### src/rtl/mem_access_pkg.sv
// Shared types and encodings for the memory-access stage: FSM states,
// funct3 access sizes and fault cause codes.
package mem_access_pkg;

  typedef enum logic [1:0] {
    ST_IDLE = 2'd0,
    ST_REQ  = 2'd1,
    ST_WAIT = 2'd2,
    ST_DONE = 2'd3
  } mem_state_t;

  localparam logic [2:0] SIZE_B  = 3'b000;
  localparam logic [2:0] SIZE_H  = 3'b001;
  localparam logic [2:0] SIZE_W  = 3'b010;
  localparam logic [2:0] SIZE_BU = 3'b100;
  localparam logic [2:0] SIZE_HU = 3'b101;

  localparam logic [1:0] FAULT_NONE     = 2'b00;
  localparam logic [1:0] FAULT_MISALIGN = 2'b01;
  localparam logic [1:0] FAULT_ILLEGAL  = 2'b10;
  localparam logic [1:0] FAULT_TIMEOUT  = 2'b11;

  function automatic logic size_legal(input logic [2:0] size);
    return (size == SIZE_B) || (size == SIZE_H) || (size == SIZE_W) ||
           (size == SIZE_BU) || (size == SIZE_HU);
  endfunction

  // Halfwords need an even address, words a 4-byte aligned one.
  function automatic logic misaligned(input logic [2:0] size, input logic [1:0] off);
    logic bad;
    bad = 1'b0;
    if (size[1:0] == 2'b01) bad = off[0];
    if (size[1:0] == 2'b10) bad = (off != 2'b00);
    return bad;
  endfunction

endpackage

### src/rtl/mem_access_load_align.sv
// Load alignment: moves the addressed byte/halfword of the read word down to
// bit 0 and applies sign or zero extension according to funct3.
module mem_load_align
  import mem_access_pkg::*;
(
  input  logic [2:0]  size,
  input  logic [1:0]  byte_off,
  input  logic [31:0] rdata,
  output logic [31:0] load_v
);

  logic [31:0] shifted;

  always_comb begin
    shifted = rdata >> {byte_off, 3'b000};
    case (size)
      SIZE_B:  load_v = {{24{shifted[7]}}, shifted[7:0]};
      SIZE_BU: load_v = {24'h000000, shifted[7:0]};
      SIZE_H:  load_v = {{16{shifted[15]}}, shifted[15:0]};
      SIZE_HU: load_v = {16'h0000, shifted[15:0]};
      default: load_v = rdata;
    endcase
  end

endmodule

### src/rtl/mem_access.sv
// Memory-access stage: turns a latched load/store request into a single
// valid/ready bus transaction and reports completion, load data and faults.
module mem_access
  import mem_access_pkg::*;
#(
  parameter int unsigned WAIT_LIMIT = 255
) (
  input  logic        clk,
  input  logic        rst,
  input  logic        start,
  input  logic        mem_read,
  input  logic        mem_write,
  input  logic [2:0]  size,
  input  logic [31:0] addr,
  input  logic [31:0] store_v,
  output logic        req_valid,
  input  logic        req_ready,
  output logic        req_we,
  output logic [31:0] req_addr,
  output logic [3:0]  req_wstrb,
  output logic [31:0] req_wdata,
  input  logic        resp_valid,
  input  logic [31:0] resp_rdata,
  output logic        done,
  output logic [31:0] load_v,
  output logic        fault,
  output logic [1:0]  fault_cause
);

  localparam bit         TIMEOUT_EN = (WAIT_LIMIT != 0);
  localparam logic [7:0] LAST_CNT   = TIMEOUT_EN ? 8'(WAIT_LIMIT - 1) : 8'hFF;

  mem_state_t  state_q, state_d;
  logic        we_q, we_d;
  logic [2:0]  size_q, size_d;
  logic [31:0] addr_q, addr_d;
  logic [31:0] store_q, store_d;
  logic [1:0]  cause_q, cause_d;
  logic [7:0]  cnt_q, cnt_d;
  logic [31:0] load_v_q, load_v_d;
  logic [31:0] aligned_v;
  logic [7:0]  cnt_sat;
  logic        timeout_hit;

  mem_load_align u_load_align (
    .size     (size_q),
    .byte_off (addr_q[1:0]),
    .rdata    (resp_rdata),
    .load_v   (aligned_v)
  );

  assign cnt_sat     = (cnt_q == 8'hFF) ? cnt_q : cnt_q + 8'd1;
  assign timeout_hit = TIMEOUT_EN && (cnt_q == LAST_CNT);

  always_comb begin
    state_d  = state_q;
    we_d     = we_q;
    size_d   = size_q;
    addr_d   = addr_q;
    store_d  = store_q;
    cause_d  = cause_q;
    cnt_d    = cnt_q;
    load_v_d = load_v_q;
    case (state_q)
      ST_IDLE: begin
        if (start) begin
          we_d    = mem_write;
          size_d  = size;
          addr_d  = addr;
          store_d = store_v;
          cause_d = FAULT_NONE;
          if (!mem_read && !mem_write) begin
            state_d = ST_DONE;
          end else if ((mem_read && mem_write) || !size_legal(size)) begin
            cause_d = FAULT_ILLEGAL;
            state_d = ST_DONE;
          end else if (misaligned(size, addr[1:0])) begin
            cause_d = FAULT_MISALIGN;
            state_d = ST_DONE;
          end else begin
            cnt_d   = 8'd0;
            state_d = ST_REQ;
          end
        end
      end
      // An accepted request wins over a timeout in the same cycle so the
      // responder's ack is still awaited.
      ST_REQ: begin
        cnt_d = cnt_sat;
        if (req_ready) begin
          state_d = ST_WAIT;
        end else if (timeout_hit) begin
          cause_d = FAULT_TIMEOUT;
          state_d = ST_DONE;
        end
      end
      ST_WAIT: begin
        cnt_d = cnt_sat;
        if (resp_valid) begin
          if (!we_q) load_v_d = aligned_v;
          state_d = ST_DONE;
        end else if (timeout_hit) begin
          cause_d = FAULT_TIMEOUT;
          state_d = ST_DONE;
        end
      end
      default: state_d = ST_IDLE;
    endcase
  end

  always_ff @(posedge clk) begin
    if (rst) begin
      state_q  <= ST_IDLE;
      we_q     <= 1'b0;
      size_q   <= 3'b000;
      addr_q   <= 32'h0;
      store_q  <= 32'h0;
      cause_q  <= FAULT_NONE;
      cnt_q    <= 8'd0;
      load_v_q <= 32'h0;
    end else begin
      state_q  <= state_d;
      we_q     <= we_d;
      size_q   <= size_d;
      addr_q   <= addr_d;
      store_q  <= store_d;
      cause_q  <= cause_d;
      cnt_q    <= cnt_d;
      load_v_q <= load_v_d;
    end
  end

  always_comb begin
    req_valid = (state_q == ST_REQ);
    req_we    = req_valid && we_q;
    req_addr  = {addr_q[31:2], 2'b00};
    req_wstrb = 4'b0000;
    case (size_q[1:0])
      2'b00:   req_wdata = {4{store_q[7:0]}};
      2'b01:   req_wdata = {2{store_q[15:0]}};
      default: req_wdata = store_q;
    endcase
    if (req_we) begin
      case (size_q[1:0])
        2'b00:   req_wstrb = 4'b0001 << addr_q[1:0];
        2'b01:   req_wstrb = 4'b0011 << addr_q[1:0];
        default: req_wstrb = 4'b1111;
      endcase
    end
    done        = (state_q == ST_DONE);
    fault       = done && (cause_q != FAULT_NONE);
    fault_cause = done ? cause_q : FAULT_NONE;
    load_v      = load_v_q;
  end

endmodule

### config.mk
export PLATFORM = ihp-sg13g2
export DESIGN_NAME = mem_access
export DESIGN_NICKNAME = d
export VERILOG_FILES = /design/src/rtl/mem_access_pkg.sv /design/src/rtl/mem_access_load_align.sv /design/src/rtl/mem_access.sv
export SDC_FILE = /design/constraint.sdc
export NUM_CORES = 1
export LEC_CHECK = 0
export BUFFER_PORTS_ARGS = -buffer_cell sg13g2_buf_4
export CAP_MARGIN = 15
export CORE_AREA = 17 17 229 232
export DETAILED_ROUTE_END_ITERATION = 10
export DIE_AREA = 0 0 246 249
export GPL_TIMING_DRIVEN = 1
export PLACE_DENSITY = 0.5
export SYNTH_ARGS = -nofsm -noshare
export SYNTH_HDL_FRONTEND = slang
export SYNTH_SLANG_ARGS = --single-unit
### constraint.sdc
create_clock -name clk -period 1.4 [get_ports clk]
set_clock_uncertainty 0.2 [all_clocks]
set_input_delay 0.28 -clock clk [delete_from_list [all_inputs] [get_ports clk]]
set_output_delay 0.28 -clock clk [all_outputs]
set_load 0.01 [all_outputs]
==> metrics.log, run 1 <==
INFO  metric design_area_final = 0.01775 sq mm
INFO  metric grt_first_pass_wirelength = 46.42 mm
INFO  metric cts_htree_levels = 4
INFO  metric pwr_density_cell = about 510 mW/mm^2
INFO  metric maximum_number_of_pins_on_one_net_before_global_route_repair = 17
INFO  metric multi_input_comb_area = 0.004625 sq mm
INFO  metric rr_worst_depth = 8
INFO  metric setup_repair_after_global_routing_missed_its_margin = yes
INFO  metric final.period_utilization = 108.9%
INFO  metric timing.hold.worst.class = in -> reg
INFO  metric ys_warn_count = 1
INFO  metric timing.hold.worst_path_depth = 4
INFO  metric distinct_cells_synth = 35
INFO  metric post_synth_instance_area = 0.01112 sq mm
INFO  metric timing.final.max_slew_violations = 0
INFO  metric setup_viol = 31
INFO  metric globalRouteTotalUtil = roughly 6.7%
INFO  metric flow.area_growth_from_synthesis = 59.64%
INFO  metric insertion_delay_of_the_later_clocked_pin_in_the_worst_skew_pair = around 0.30 ns
INFO  metric placement_rows = 56
INFO  metric leakage = about 1.8 uW
INFO  metric numPlacedInstances = approximately 1100
INFO  metric cts_buffers = 17
INFO  metric pins_over_their_fanout_limit = 1
INFO  metric hpwl = approximately 25 mm
INFO  metric die-area = between 0.06 and 0.07 sq mm
INFO  metric clk_path_buf_depth = 2
INFO  metric globalRoute.totalOverflow = 0
INFO  metric total_wirelength_of_the_detailed_routed_design = 31.41 mm
INFO  metric cts_root_buffer = sg13g2_buf_8
INFO  metric layout.area.seq = 0.005498 sq mm
INFO  metric critPathMaxFanout = 6
INFO  metric initial_antenna_violation_count = 0
INFO  metric report.final.hold_viol_count = 0
INFO  metric crit_required = between 0.9 and 1 ns
INFO  metric slew_margin_rel = 92.35%
INFO  metric routabilityCongestion = between 0.5 and 0.6
INFO  metric tapCellCount = 0
INFO  metric violated_checks = max-fanout violations, negative setup slack
INFO  metric layout-drive-gt1-share = between 20% and 30%
INFO  metric finalWorstSetupSlack = -0.1248 ns
INFO  metric antenna-diode-count = 0
INFO  metric postSynthCellCount = approximately 730
INFO  metric boundaryPins = around 210
INFO  metric drtAntennaViolNets = 0
INFO  metric io_buffers = ~210
INFO  metric worst_path_max_delay_cell = sg13g2_dfrbpq_2
INFO  metric final.fill_count = about 2900
INFO  metric timing.critical_path.arrival = roughly 1.0 ns
INFO  metric initial_utilization = 24.81%
INFO  metric fin_cells = between 1000 and 1500
INFO  metric detail_route.wl_per_cell = 26.42 um
INFO  metric route.detailed.drc = 0
INFO  metric clock_sink_count = ~110
INFO  metric min_period = around 1.5 ns
INFO  metric max_slew.worst_pin.slew = 0.1919 ns
INFO  metric fmax = around 0.66 GHz
INFO  metric core = about 0.045 sq mm
INFO  metric avgViaCountPerCell = 5.037
INFO  metric path_clk_slew = ~0.030 ns
INFO  metric setup-tns-final = -2.024 ns
INFO  metric final_nets = between 1000 and 1500
INFO  metric worstSetupEndpointType = output port
INFO  metric tritoncts = done
INFO  metric dr.pass1.iters = 4
INFO  metric yosys_register_bits = between 100 and 150
INFO  metric result_of_the_run = finished, violations left
INFO  metric crit_path_max_cell_delay = about 0.24 ns
INFO  metric route.vias.total = around 6000
INFO  metric seq_area_frac_synth = a little under 50%
INFO  metric irDropWorstVdd = 11860 uV
INFO  metric crit_chain = buf_1 > nand2_2 > o21ai_1 > and2_1 > buf_4
INFO  metric number_of_global_route_vias_before_repair = 6465
INFO  metric cap_violations = 0
INFO  metric critical_path_class = reg -> out
INFO  metric width_of_the_chip = around 250 um
INFO  metric die_height = 249 um
INFO  metric drt_first_iter_violations = around 210
INFO  metric dpl_cell_area = approximately 0.015 sq mm
INFO  metric synth_area_per_cell = 15.15 sq um
INFO  metric startpoint_type = flip-flop
-- per-layer routing --
metal | vias up | track usage [%] | routed length (um) | part of all wire (%)
Metal1 | 3282 | - | - | -
Metal3 | 28 | 11.57 | 14900 | 47
Metal5 | - | 0 | 0 | 0
Metal4 | 0 | 0 | 96 | 0.31
Metal2 | 2679 | 15.88 | 16420 | 52
-- repair_timing --
action / in CTS / in global routing
setup endpoints to repair: 33 / 99
endpoints found under the hold margin: 85 / 0
gates cloned: 0 / 0
setup buffers: 18 / 13
hold buffers: 87 / 0
pin swaps: 8 / 20
resized for setup: 37 / 45
-- path summary, 6_finish.rpt --
path,startpoint,to,slack (ns)
min reg2reg,cnt_q[7],cnt_q[7],0.09
max reg2reg,size_q[1],load_v[25],0.07
max,size_q[0],req_wstrb[2],-0.12
min,resp_rdata[6],load_v[6],0.05
-- registers in the layout, summed over array words and instances, names as in the netlist --
register  count
store_q      32
load_v       32
cause_q       2
we_q          1
addr_q       32
cnt_q         8
state_q       2
size_q        3
-- worst max-delay path: cells and delay by family, from the launching register on --
kind            cells  cell delay, ns
compound gates      1            0.14
flops               1            0.24
buf+inv             2            0.20
simple gates        2            0.17
-- placed cells by master (no fill, tap or decap), types with 4 or more instances in the layout --
cell                  instances
sg13g2_a21oi_1               91
sg13g2_and2_2                 4
sg13g2_nor2b_2                4
sg13g2_nor2_2                 4
sg13g2_dfrbpq_2               6
sg13g2_a21oi_2                8
sg13g2_xnor2_1                4
sg13g2_buf_16                18
sg13g2_dlygate4sd3_1         85
sg13g2_nand2b_1              10
sg13g2_nor3_2                 5
sg13g2_inv_2                  4
sg13g2_buf_2                 32
sg13g2_nand2_1              188
sg13g2_mux2_1                18
sg13g2_or2_1                  9
sg13g2_and2_1                11
sg13g2_o21ai_1               30
sg13g2_tiehi                112
sg13g2_or3_1                  8
sg13g2_buf_8                 23
sg13g2_dfrbpq_1             106
sg13g2_a22oi_1                8
sg13g2_nand3_1                9
sg13g2_nor2_1                12
sg13g2_a221oi_1              27
sg13g2_inv_1                 32
sg13g2_buf_4                206
sg13g2_nor2b_1               18
sg13g2_buf_1                 74
-- cell families after synthesis --
group / share of synthesized area [%]
buffers and inverters: 9.858
other: 0.1306
multiplexers: 3.281
XOR/XNOR: 0.9140
AND/OR/NAND/NOR: 21.46
AO/OA/AOI/OAI: 15.00
flip-flops: 49.36
-- cell type report --
class	instances	share of cell area, %
Timing Repair Buffer	423	32.93
Inverter	36	1.145
Clock buffer	17	4.222
Sequential cell	112	30.98
Tie cell	114	4.662
Multi-Input combinational cell	487	26.06
-- cell usage after synthesis --
| library cell | number | area, sq um |
|---|---|---|
| sg13g2_nor3_1 | 6 | 54.43 |
| sg13g2_and4_2 | 1 | 16.33 |
| sg13g2_and2_1 | 15 | 136.1 |
| sg13g2_a221oi_1 | 27 | 391.9 |
| sg13g2_nand3_1 | 9 | 81.65 |
| sg13g2_nand2b_1 | 10 | 90.72 |
| sg13g2_a21oi_2 | 1 | 14.52 |
| sg13g2_or2_1 | 10 | 90.72 |
| sg13g2_tielo | 1 | 7.258 |
| sg13g2_o21ai_1 | 30 | 272.2 |
| sg13g2_buf_8 | 7 | 165.1 |
| sg13g2_inv_2 | 1 | 7.258 |
| sg13g2_nor2_2 | 2 | 21.77 |
| sg13g2_dfrbpq_1 | 112 | 5487 |
| sg13g2_xnor2_1 | 4 | 58.06 |
| sg13g2_nand2_1 | 191 | 1386 |
| sg13g2_a21oi_1 | 98 | 889.1 |
| sg13g2_nand3b_1 | 3 | 38.10 |
| sg13g2_nor2b_2 | 1 | 12.70 |
| sg13g2_xor2_1 | 3 | 43.55 |
| sg13g2_buf_1 | 67 | 486.3 |
| sg13g2_nor3_2 | 1 | 16.33 |
| sg13g2_mux4_1 | 1 | 38.10 |
| sg13g2_tiehi | 1 | 7.258 |
| sg13g2_buf_2 | 16 | 145.2 |
| sg13g2_nand4_1 | 3 | 32.66 |
| sg13g2_buf_4 | 7 | 101.6 |
| sg13g2_a21o_1 | 1 | 12.70 |
| sg13g2_inv_1 | 35 | 190.5 |
| sg13g2_and4_1 | 1 | 14.52 |
| sg13g2_nor2b_1 | 21 | 190.5 |
| sg13g2_mux2_1 | 18 | 326.6 |
| sg13g2_or3_1 | 8 | 101.6 |
| sg13g2_nor2_1 | 14 | 101.6 |
| sg13g2_a22oi_1 | 8 | 86.79 |
-- metrics by stage --
step	hold slack [ns]	total power [uW]	worst slack [ns]	util [%]
after global routing	0.01702	9379	-0.2203	39.61
after floorplan	0.06027	5476	0.1292	-
after global placement	0.07945	6153	-0.02148	33.46
final	0.04611	9013	-0.1248	39.61
after CTS	0.01475	9076	-0.1444	38.96
after detailed placement	0.07796	6156	0.01398	33.46
-- report_power, final --
group	internal (uW)	switching (uW)
Combinational	898	716
Clock	1710	927
Sequential	4650	109
No activity file was read; power rests on OpenSTA's default activity.
==> run 2: changes to the inputs <==
--- a/config.mk
+++ b/config.mk
@@ -5,6 +5,7 @@
 export SDC_FILE = /design/constraint.sdc
 export NUM_CORES = 1
 export LEC_CHECK = 0
+export ABC_AREA = 1
 export BUFFER_PORTS_ARGS = -buffer_cell sg13g2_buf_4
 export CAP_MARGIN = 15
 export CORE_AREA = 17 17 229 232
==> metrics.log, run 2 <==
INFO  metric pwr_density_cell = 559.6 mW/mm^2 (was 507.9 mW/mm^2)
INFO  metric initial_utilization = 24.80% (was 24.81%)
INFO  metric drtAntennaViolNets = 0 (unchanged)
INFO  metric sw_frac_of_total = 22.58% (was 19.44%)
INFO  metric netlist_top_cells_area = sg13g2_dfrbpq_1 (49%), sg13g2_o21ai_1 (12%), sg13g2_a21oi_1 (11%) (was sg13g2_dfrbpq_1 (49%), sg13g2_nand2_1 (12%), sg13g2_a21oi_1 (8.0%))
INFO  metric clk_path_buf_depth = 2 (unchanged)
INFO  metric hold_start = store_v[19] (was resp_rdata[6])
INFO  metric setup-tns-final = -2.229 ns (was -2.024 ns)
INFO  metric synth_largest_area_cell = sg13g2_dfrbpq_1 (unchanged)
INFO  metric report.final.hold_viol_count = 0 (unchanged)
INFO  metric irDropWorstVdd = 6919 uV (was 11860 uV)
INFO  metric timing.final.max_slew_violations = 0 (unchanged)
INFO  metric leakage = 1.809 uW (was 1.823 uW)
INFO  metric boundaryPins = 212 (unchanged)
INFO  metric fmax = 0.6622 GHz (was 0.6558 GHz)
INFO  metric post_synth_instance_area = 0.01111 sq mm (was 0.01112 sq mm)
INFO  metric drt_first_iter_violations = 354 (was 214)
INFO  metric synthTopCellsByCount = sg13g2_o21ai_1 (144), sg13g2_a21oi_1 (132), sg13g2_dfrbpq_1 (112), sg13g2_inv_1 (95), sg13g2_nand2_1 (82) (was sg13g2_nand2_1 (191), sg13g2_dfrbpq_1 (112), sg13g2_a21oi_1 (98), sg13g2_buf_1 (67), sg13g2_inv_1 (35))
INFO  metric design_area_final = 0.01797 sq mm (was 0.01775 sq mm)
INFO  metric layout-drive-gt1-share = 29.58% (was 26.83%)
INFO  metric layout_common_cells = sg13g2_buf_4 (214), sg13g2_o21ai_1 (144), sg13g2_a21oi_1 (126) (was sg13g2_buf_4 (206), sg13g2_nand2_1 (188), sg13g2_tiehi (112))
INFO  metric globalRoute.totalOverflow = 0 (unchanged)
INFO  metric critPathMaxFanout = 8 (was 6)
INFO  metric synthFlopType = sg13g2_dfrbpq_1 (unchanged)
INFO  metric tritoncts = done (unchanged)
INFO  metric die-area = 0.06125 sq mm (unchanged)
INFO  metric grt_first_pass_wirelength = 46.34 mm (was 46.42 mm)
INFO  metric worst_r2r_endpoint = addr_q[20] (was load_v[25])
INFO  metric flow.area_growth_from_synthesis = 61.71% (was 59.64%)
INFO  metric postSynthCellCount = 779 (was 734)
INFO  metric number_of_global_route_vias_before_repair = 6638 (was 6465)
INFO  metric timing.hold.worst_path_depth = 3 (was 4)
INFO  metric power_frac_comb = 23.8% (was 17.9%)
INFO  metric hold_end = store_q[19] (was load_v[6])
INFO  metric maximum_number_of_pins_on_one_net_before_global_route_repair = 17 (unchanged)
INFO  metric final.fill_count = 2883 (was 2852)
INFO  metric die_height = 249 um (unchanged)
INFO  metric detail_route.wl_per_cell = 25.13 um (was 26.42 um)
INFO  metric seq_area_frac_synth = 49.38% (was 49.36%)
INFO  metric mostFrequentLayoutCell = sg13g2_buf_4 (unchanged)
INFO  metric avgViaCountPerCell = 5.100 (was 5.037)
INFO  metric crit_required = 0.92 ns (about the same)
INFO  metric antenna-diode-count = 0 (unchanged)
INFO  metric hpwl = 25.14 mm (was 25.18 mm)
INFO  metric cellInternalPower = 7783 uW (was 7259 uW)
INFO  metric critical_path_class = reg -> out (unchanged)
INFO  metric route.detailed.drc = 0 (unchanged)
INFO  metric rr_worst_depth = 8 (unchanged)
INFO  metric worst_case_register_to_register_setup_slack = 0.04 ns (was 0.07 ns)
INFO  metric min_period = 1.510 ns (was 1.525 ns)
INFO  metric path_clk_slew = 0.03 ns (about the same)
INFO  metric cts_buffers = 17 (unchanged)
INFO  metric timing.critical_path.arrival = 1.03 ns (was 1.04 ns)
INFO  metric final_nets = 1352 (was 1297)
INFO  metric final.period_utilization = 107.9% (was 108.9%)
INFO  metric power.net_switching = 2271 uW (was 1752 uW)
INFO  metric pins_over_their_fanout_limit = 1 (unchanged)
INFO  metric initial_antenna_violation_count = 0 (unchanged)
INFO  metric slew_margin_rel = 92.89% (was 92.35%)
INFO  metric result_of_the_run = finished, violations left (unchanged)
INFO  metric routabilityCongestion = 0.4995 (was 0.5769)
INFO  metric worstSetupEndpointType = output port (unchanged)
INFO  metric setup_repair_after_global_routing_missed_its_margin = yes (unchanged)
INFO  metric timing.rr.start = state_q[0] (was size_q[1])
INFO  metric placement_rows = 56 (unchanged)
INFO  metric ys_warn_count = 1 (unchanged)
INFO  metric violated_checks = max-fanout violations, negative setup slack (unchanged)
INFO  metric total_wirelength_of_the_detailed_routed_design = 31.26 mm (was 31.41 mm)
INFO  metric finalWorstSetupSlack = -0.1102 ns (was -0.1248 ns)
INFO  metric max_slew.worst_pin.slew = 0.1784 ns (was 0.1919 ns)
INFO  metric synth_area_per_cell = 14.26 sq um (was 15.15 sq um)
INFO  metric cts_root_buffer = sg13g2_buf_8 (unchanged)
INFO  metric width_of_the_chip = 246 um (unchanged)
INFO  metric cap_violations = 0 (unchanged)
INFO  metric setup_viol = 27 (was 31)
INFO  metric dr.pass1.iters = 4 (unchanged)
INFO  metric yosys_register_bits = 112 (unchanged)
INFO  metric tapCellCount = 0 (unchanged)
INFO  metric clock_sink_count = 112 (unchanged)
INFO  metric synth.most_common_cell = sg13g2_o21ai_1 (was sg13g2_nand2_1)
INFO  metric distinct_cells_synth = 29 (was 35)
INFO  metric io_buffers = 209 (unchanged)
INFO  metric route.vias.total = 6344 (was 5989)
INFO  metric dpl_cell_area = 0.01527 sq mm (was 0.01499 sq mm)
INFO  metric insertion_delay_of_the_later_clocked_pin_in_the_worst_skew_pair = 0.31 ns (was 0.30 ns)
INFO  metric cts_htree_levels = 4 (unchanged)
INFO  metric timing.hold.worst.class = in -> reg (unchanged)
INFO  metric startpoint_type = flip-flop (unchanged)
INFO  metric share_clk_of_total_power = 26.5% (was 29.3%)
INFO  metric post_synth_top_area_share = 49.38% (was 49.36%)
INFO  metric power_frac_seq = 49.8% (was 52.8%)
INFO  metric core = 0.04481 sq mm (unchanged)
INFO  metric globalRouteTotalUtil = 6.695% (was 6.749%)
==> run 2: cell types whose count changed in the layout (fill, tap and decap cells not counted), sizes merged, moves of 10 or more <==
cell    delta
nand2     -98
nor2      +24
o21ai    +114
a221oi    -27
and2      -15
inv       +66
a21oi     +43
mux2      -18
nand3     +10
==> run 2: power groups by stage <==
stage	Clock, uW	Combinational (uW)	Sequential (uW)
final	2660	2390	5000
after global placement	0	2050	5030
after detailed placement	0	2050	5040
after global routing	2870	2620	5040
after floorplan	0	1020	4990
after CTS	2750	2300	5010
==> run 2: logic make-up after synthesis <==
kind of cell           Yosys count  share of synthesized area (%)
XOR/XNOR                         3                         0.3919
other                            2                         0.1306
flip-flops                     112                          49.38
AND/OR/NAND/NOR                181                          13.31
buffers and inverters          189                          12.33
AO/OA/AOI/OAI                  292                          24.46
==> run 2: metal layers <==
metal / global-route usage, % / routed length (um) / up-vias
Metal2: 17.31 / 17410 / 2825
Metal3: 10.19 / 13060 / 98
Metal1: - / - / 3421
Metal5: 0 / 0 / -
Metal4: 0.1221 / 792 / 0
==> run 2: repair_timing <==
item,in CTS,in global routing
resized for setup,48,38
cloned,0,0
endpoints found under the hold margin,73,12
pin swaps,13,18
endpoints found under the setup margin,30,87
hold buffers,68,12
setup buffers,16,20
==> run 2: how the worst max path moves through the flow <==
stage	startpoint	end	slack, ns
2_1_floorplan	size_q[1]	req_wstrb[1]	0.14
3_3_place_gp	state_q[0]	load_v[8]	0.04
3_5_place_dp	state_q[0]	load_v[13]	0.02
4_1_cts	size_q[1]	req_wdata[8]	-0.16
5_1_grt	size_q[1]	req_wdata[11]	-0.22
6_report	size_q[1]	req_wdata[18]	-0.11
==> run 2: worst max-delay path: stages (launching register included) <==
cell and delay [ns]:
sg13g2_dfrbpq_2 0.21, sg13g2_buf_1 0.09, sg13g2_buf_8 0.09, sg13g2_buf_4 0.11
sg13g2_nand2_1 0.05, sg13g2_o21ai_1 0.06, sg13g2_buf_4 0.13
==> run 2: through the flow <==
step / hold WS, ns / std cells / util (%) / worst slack (ns) / power, uW
after floorplan: 0.06176 / 891 / - / 0.1419 / 6012
after global placement: 0.07740 / 1116 / 34.07 / 0.03741 / 7078
after detailed placement: 0.07965 / 1116 / 34.07 / 0.01733 / 7086
after CTS: 0.001272 / 1215 / 38.98 / -0.1582 / 10050
after global routing: -0.001007 / 1244 / 40.10 / -0.2176 / 10520
final: 0.01536 / 1244 / 40.10 / -0.1102 / 10060
==> run 2: layout make-up <==
cell class / instances / area (sq um) / share of cell area [%]
clock buffers: 17 / 749.3 / 4.170
inverters: 102 / 595.1 / 3.312
multi-input cells: 476 / 4369 / 24.32
flip-flops and latches: 112 / 5498 / 30.60
tie cells: 114 / 827.4 / 4.605
repair buffers: 423 / 5929 / 33.00
==> run 3: changes to the inputs <==
--- a/config.mk
+++ b/config.mk
@@ -8,11 +8,12 @@
 export ABC_AREA = 1
 export BUFFER_PORTS_ARGS = -buffer_cell sg13g2_buf_4
 export CAP_MARGIN = 15
-export CORE_AREA = 17 17 229 232
+export CORE_AREA = 17 17 232 235
 export DETAILED_ROUTE_END_ITERATION = 10
-export DIE_AREA = 0 0 246 249
+export DIE_AREA = 0 0 249 252
 export GPL_TIMING_DRIVEN = 1
 export PLACE_DENSITY = 0.5
 export SYNTH_ARGS = -nofsm -noshare
 export SYNTH_HDL_FRONTEND = slang
+export SYNTH_HIERARCHICAL = 1
 export SYNTH_SLANG_ARGS = --single-unit
==> metrics.log, run 3 <==
INFO  metric rr_worst_depth = 12 (was 8)
INFO  metric yosys_register_bits = 112 (unchanged)
INFO  metric distinct_cells_synth = 29 (unchanged)
INFO  metric core = 0.04623 sq mm (was 0.04481 sq mm)
INFO  metric crit_chain = buf_16 > nor2_2 > buf_8 > nand2_2 > nand3_1 > buf_4 (was buf_1 > buf_8 > buf_4 > nand2_1 > o21ai_1 > buf_4)
INFO  metric number_of_global_route_vias_before_repair = 6884 (was 6638)
INFO  metric tapCellCount = 0 (unchanged)
INFO  metric design_area_final = 0.01826 sq mm (was 0.01797 sq mm)
INFO  metric violated_checks = max-fanout violations, negative setup slack (unchanged)
INFO  metric tritoncts = done (unchanged)
INFO  metric synthTopCellsByCount = sg13g2_o21ai_1 (145), sg13g2_inv_1 (137), sg13g2_a21oi_1 (122), sg13g2_dfrbpq_1 (112), sg13g2_nand2_1 (111) (was sg13g2_o21ai_1 (144), sg13g2_a21oi_1 (132), sg13g2_dfrbpq_1 (112), sg13g2_inv_1 (95), sg13g2_nand2_1 (82))
INFO  metric min_period = 1.508 ns (was 1.510 ns)
INFO  metric report.final.hold_viol_count = 0 (unchanged)
INFO  metric layout_common_cells = sg13g2_buf_4 (215), sg13g2_o21ai_1 (145), sg13g2_inv_1 (129) (was sg13g2_buf_4 (214), sg13g2_o21ai_1 (144), sg13g2_a21oi_1 (126))
INFO  metric detail_route.wl_per_cell = 23.88 um (was 25.13 um)
INFO  metric route.detailed.drc = 0 (unchanged)
INFO  metric pins_over_their_fanout_limit = 1 (unchanged)
INFO  metric grt_first_pass_wirelength = 46.66 mm (was 46.34 mm)
INFO  metric die-area = 0.06275 sq mm (was 0.06125 sq mm)
INFO  metric crit_path_max_cell_delay = 0.23 ns (was 0.21 ns)
INFO  metric finalWorstSetupSlack = -0.1077 ns (was -0.1102 ns)
INFO  metric hpwl = 24.90 mm (was 25.14 mm)
INFO  metric routabilityCongestion = 0.5635 (was 0.4995)
INFO  metric timing.critical_path.buf_inv = 3 (was 4)
INFO  metric mostFrequentLayoutCell = sg13g2_buf_4 (unchanged)
INFO  metric crit_required = 0.92 ns (about the same)
INFO  metric synthFlopType = sg13g2_dfrbpq_1 (unchanged)
INFO  metric irDropWorstVdd = 27330 uV (was 6919 uV)
INFO  metric setup_viol = 28 (was 27)
INFO  metric insertion_delay_of_the_later_clocked_pin_in_the_worst_skew_pair = 0.31 ns (about the same)
INFO  metric globalRouteTotalUtil = 6.500% (was 6.695%)
INFO  metric max_slew.worst_pin.slew = 0.1833 ns (was 0.1784 ns)
INFO  metric worst_case_register_to_register_setup_slack = 0.01 ns (was 0.04 ns)
INFO  metric cts_buffers = 17 (unchanged)
INFO  metric worst_path_max_delay_cell = sg13g2_dfrbpq_2 (unchanged)
INFO  metric final.period_utilization = 107.7% (was 107.9%)
INFO  metric startpoint_type = flip-flop (unchanged)
INFO  metric critical-path-top-delay-family = buffers and inverters (unchanged)
INFO  metric setup-tns-final = -2.258 ns (was -2.229 ns)
INFO  metric placement_rows = 57 (was 56)
INFO  metric final_nets = 1393 (was 1352)
INFO  metric io_buffers = 209 (unchanged)
INFO  metric postSynthCellCount = 839 (was 779)
INFO  metric initial_antenna_violation_count = 0 (unchanged)
INFO  metric worst_r2r_endpoint = load_v[29] (was addr_q[20])
INFO  metric cp-endpoint = req_wdata[27] (was req_wdata[18])
INFO  metric setup_repair_after_global_routing_missed_its_margin = yes (unchanged)
INFO  metric fmax = 0.6633 GHz (was 0.6622 GHz)
INFO  metric critPathMaxFanout = 6 (was 8)
INFO  metric width_of_the_chip = 249 um (was 246 um)
INFO  metric clock_sink_count = 112 (unchanged)
INFO  metric clk_path_buf_depth = 2 (unchanged)
INFO  metric avgViaCountPerCell = 5.011 (was 5.100)
INFO  metric path_clk_slew = 0.03 ns (about the same)
INFO  metric fin_worst_hold_slack = 0.01187 ns (was 0.01536 ns)
INFO  metric critical_path_class = reg -> out (unchanged)
INFO  metric leakage = 1.886 uW (was 1.809 uW)
INFO  metric dpl_cell_area = 0.01556 sq mm (was 0.01527 sq mm)
INFO  metric initial_utilization = 24.74% (was 24.80%)
INFO  metric total_wirelength_of_the_detailed_routed_design = 30.69 mm (was 31.26 mm)
INFO  metric stages_on_worst_setup_path = 6 (unchanged)
INFO  metric post_synth_instance_area = 0.01144 sq mm (was 0.01111 sq mm)
INFO  metric boundaryPins = 212 (unchanged)
INFO  metric slew_margin_rel = 92.69% (was 92.89%)
INFO  metric route.vias.total = 6439 (was 6344)
INFO  metric cts_htree_levels = 4 (unchanged)
INFO  metric drtAntennaViolNets = 0 (unchanged)
INFO  metric result_of_the_run = finished, violations left (unchanged)
INFO  metric timing.critical_path.arrival = 1.03 ns (about the same)
INFO  metric netlist_top_cells_area = sg13g2_dfrbpq_1 (48%), sg13g2_o21ai_1 (12%), sg13g2_a21oi_1 (9.7%) (was sg13g2_dfrbpq_1 (49%), sg13g2_o21ai_1 (12%), sg13g2_a21oi_1 (11%))
INFO  metric flow.area_growth_from_synthesis = 59.64% (was 61.71%)
INFO  metric cp-startpoint = size_q[1] (unchanged)
INFO  metric synth_largest_area_cell = sg13g2_dfrbpq_1 (unchanged)
INFO  metric die_height = 252 um (was 249 um)
INFO  metric worstSetupEndpointType = output port (unchanged)
INFO  metric seq_area_frac_synth = 47.98% (was 49.38%)
INFO  metric maximum_number_of_pins_on_one_net_before_global_route_repair = 17 (unchanged)
INFO  metric timing.rr.start = addr_q[0] (was state_q[0])
INFO  metric antenna-diode-count = 0 (unchanged)
INFO  metric post_synth_top_area_share = 47.98% (was 49.38%)
INFO  metric timing.final.max_slew_violations = 0 (unchanged)
INFO  metric ys_warn_count = 4 (was 1)
INFO  metric timing.hold.worst.class = in -> reg (unchanged)
INFO  metric dr.pass1.iters = 4 (unchanged)
INFO  metric cts_root_buffer = sg13g2_buf_8 (unchanged)
INFO  metric drt_first_iter_violations = 281 (was 354)
INFO  metric cap_violations = 0 (unchanged)
INFO  metric layout-drive-gt1-share = 30.19% (was 29.58%)
INFO  metric synth.most_common_cell = sg13g2_o21ai_1 (unchanged)
INFO  metric pwr_density_cell = 560.4 mW/mm^2 (was 559.6 mW/mm^2)
INFO  metric globalRoute.totalOverflow = 0 (unchanged)
INFO  metric synth_area_per_cell = 13.63 sq um (was 14.26 sq um)
==> run 3: per-layer routing <==
metal   GRT usage (%)  share of wire, %  wire [um]  vias to the layer above
Metal1              -                 -          -                     3528
Metal2          15.60                53      16170                     2826
Metal3          10.74                45      13950                       85
Metal4        0.09498               1.8        564                        0
Metal5              0                 0          0                        -
==> run 3: worst reg2reg max path, stage by stage (launching register included) <==
cell	delay, ns
sg13g2_dfrbpq_2	0.19
sg13g2_buf_8	0.08
sg13g2_nor2_1	0.03
sg13g2_nor2b_1	0.05
sg13g2_nand2_1	0.05
sg13g2_nand2_1	0.06
sg13g2_nand3_1	0.12
sg13g2_nand2_2	0.06
sg13g2_nand2_2	0.13
sg13g2_buf_8	0.13
sg13g2_nand2_2	0.03
sg13g2_o21ai_1	0.06
sg13g2_a21oi_1	0.06
==> run 3: per-stage QoR <==
| stage | total power [uW] | setup slack (ns) | instances | utilization (%) |
|---|---|---|---|---|
| after global routing | 10710 | -0.1746 | 1285 | 39.49 |
| after detailed placement | 7177 | -0.09126 | 1174 | 33.66 |
| after CTS | 10210 | -0.1156 | 1272 | 38.72 |
| after global placement | 7167 | -0.05026 | 1174 | 33.66 |
| after floorplan | 6116 | 0.03687 | 951 | - |
| final | 10230 | -0.1077 | 1285 | 39.49 |
==> run 3: worst min path at each step <==
stage	start	endpoint	depth (start not counted)
final	mem_write	we_q	3
after CTS	mem_write	we_q	3
after global placement	load_v[16]	load_v[16]	2
after detailed placement	load_v[20]	load_v[20]	2
after global routing	mem_write	we_q	3
after floorplan	store_q[21]	store_q[21]	2
==> run 3: layout make-up <==
type                            instances  area (sq um)
Clock buffer                           17         749.3
Fill cell                            2980         27970
Inverter                              141         829.2
Multi-Input combinational cell        494          4560
Sequential cell                       112          5498
Tie cell                              114         827.4
Timing Repair Buffer                  407          5793
==> run 3: cells by family (layout without fill, tap and decap cells) <==
kind of cell / Yosys count / in the layout / share of synthesized area [%]
buffers and inverters: 231 / 565 / 13.88
other: 2 / 114 / 0.1269
XOR/XNOR: 2 / 2 / 0.2539
AND/OR/NAND/NOR: 208 / 208 / 14.88
flip-flops: 112 / 112 / 47.98
AO/OA/AOI/OAI: 284 / 284 / 22.87
==> run 3: timing repair <==
action,in CTS,in global routing
endpoints found under the setup margin,48,90
gates resized for setup,73,58
setup buffers,15,19
hold endpoints to repair,71,0
hold buffers,67,0
pin swaps,13,33
==> run 3: where the power goes <==
part,switching [uW],internal (uW)
Sequential,162,4840
Combinational,1230,1330
Clock,953,1710
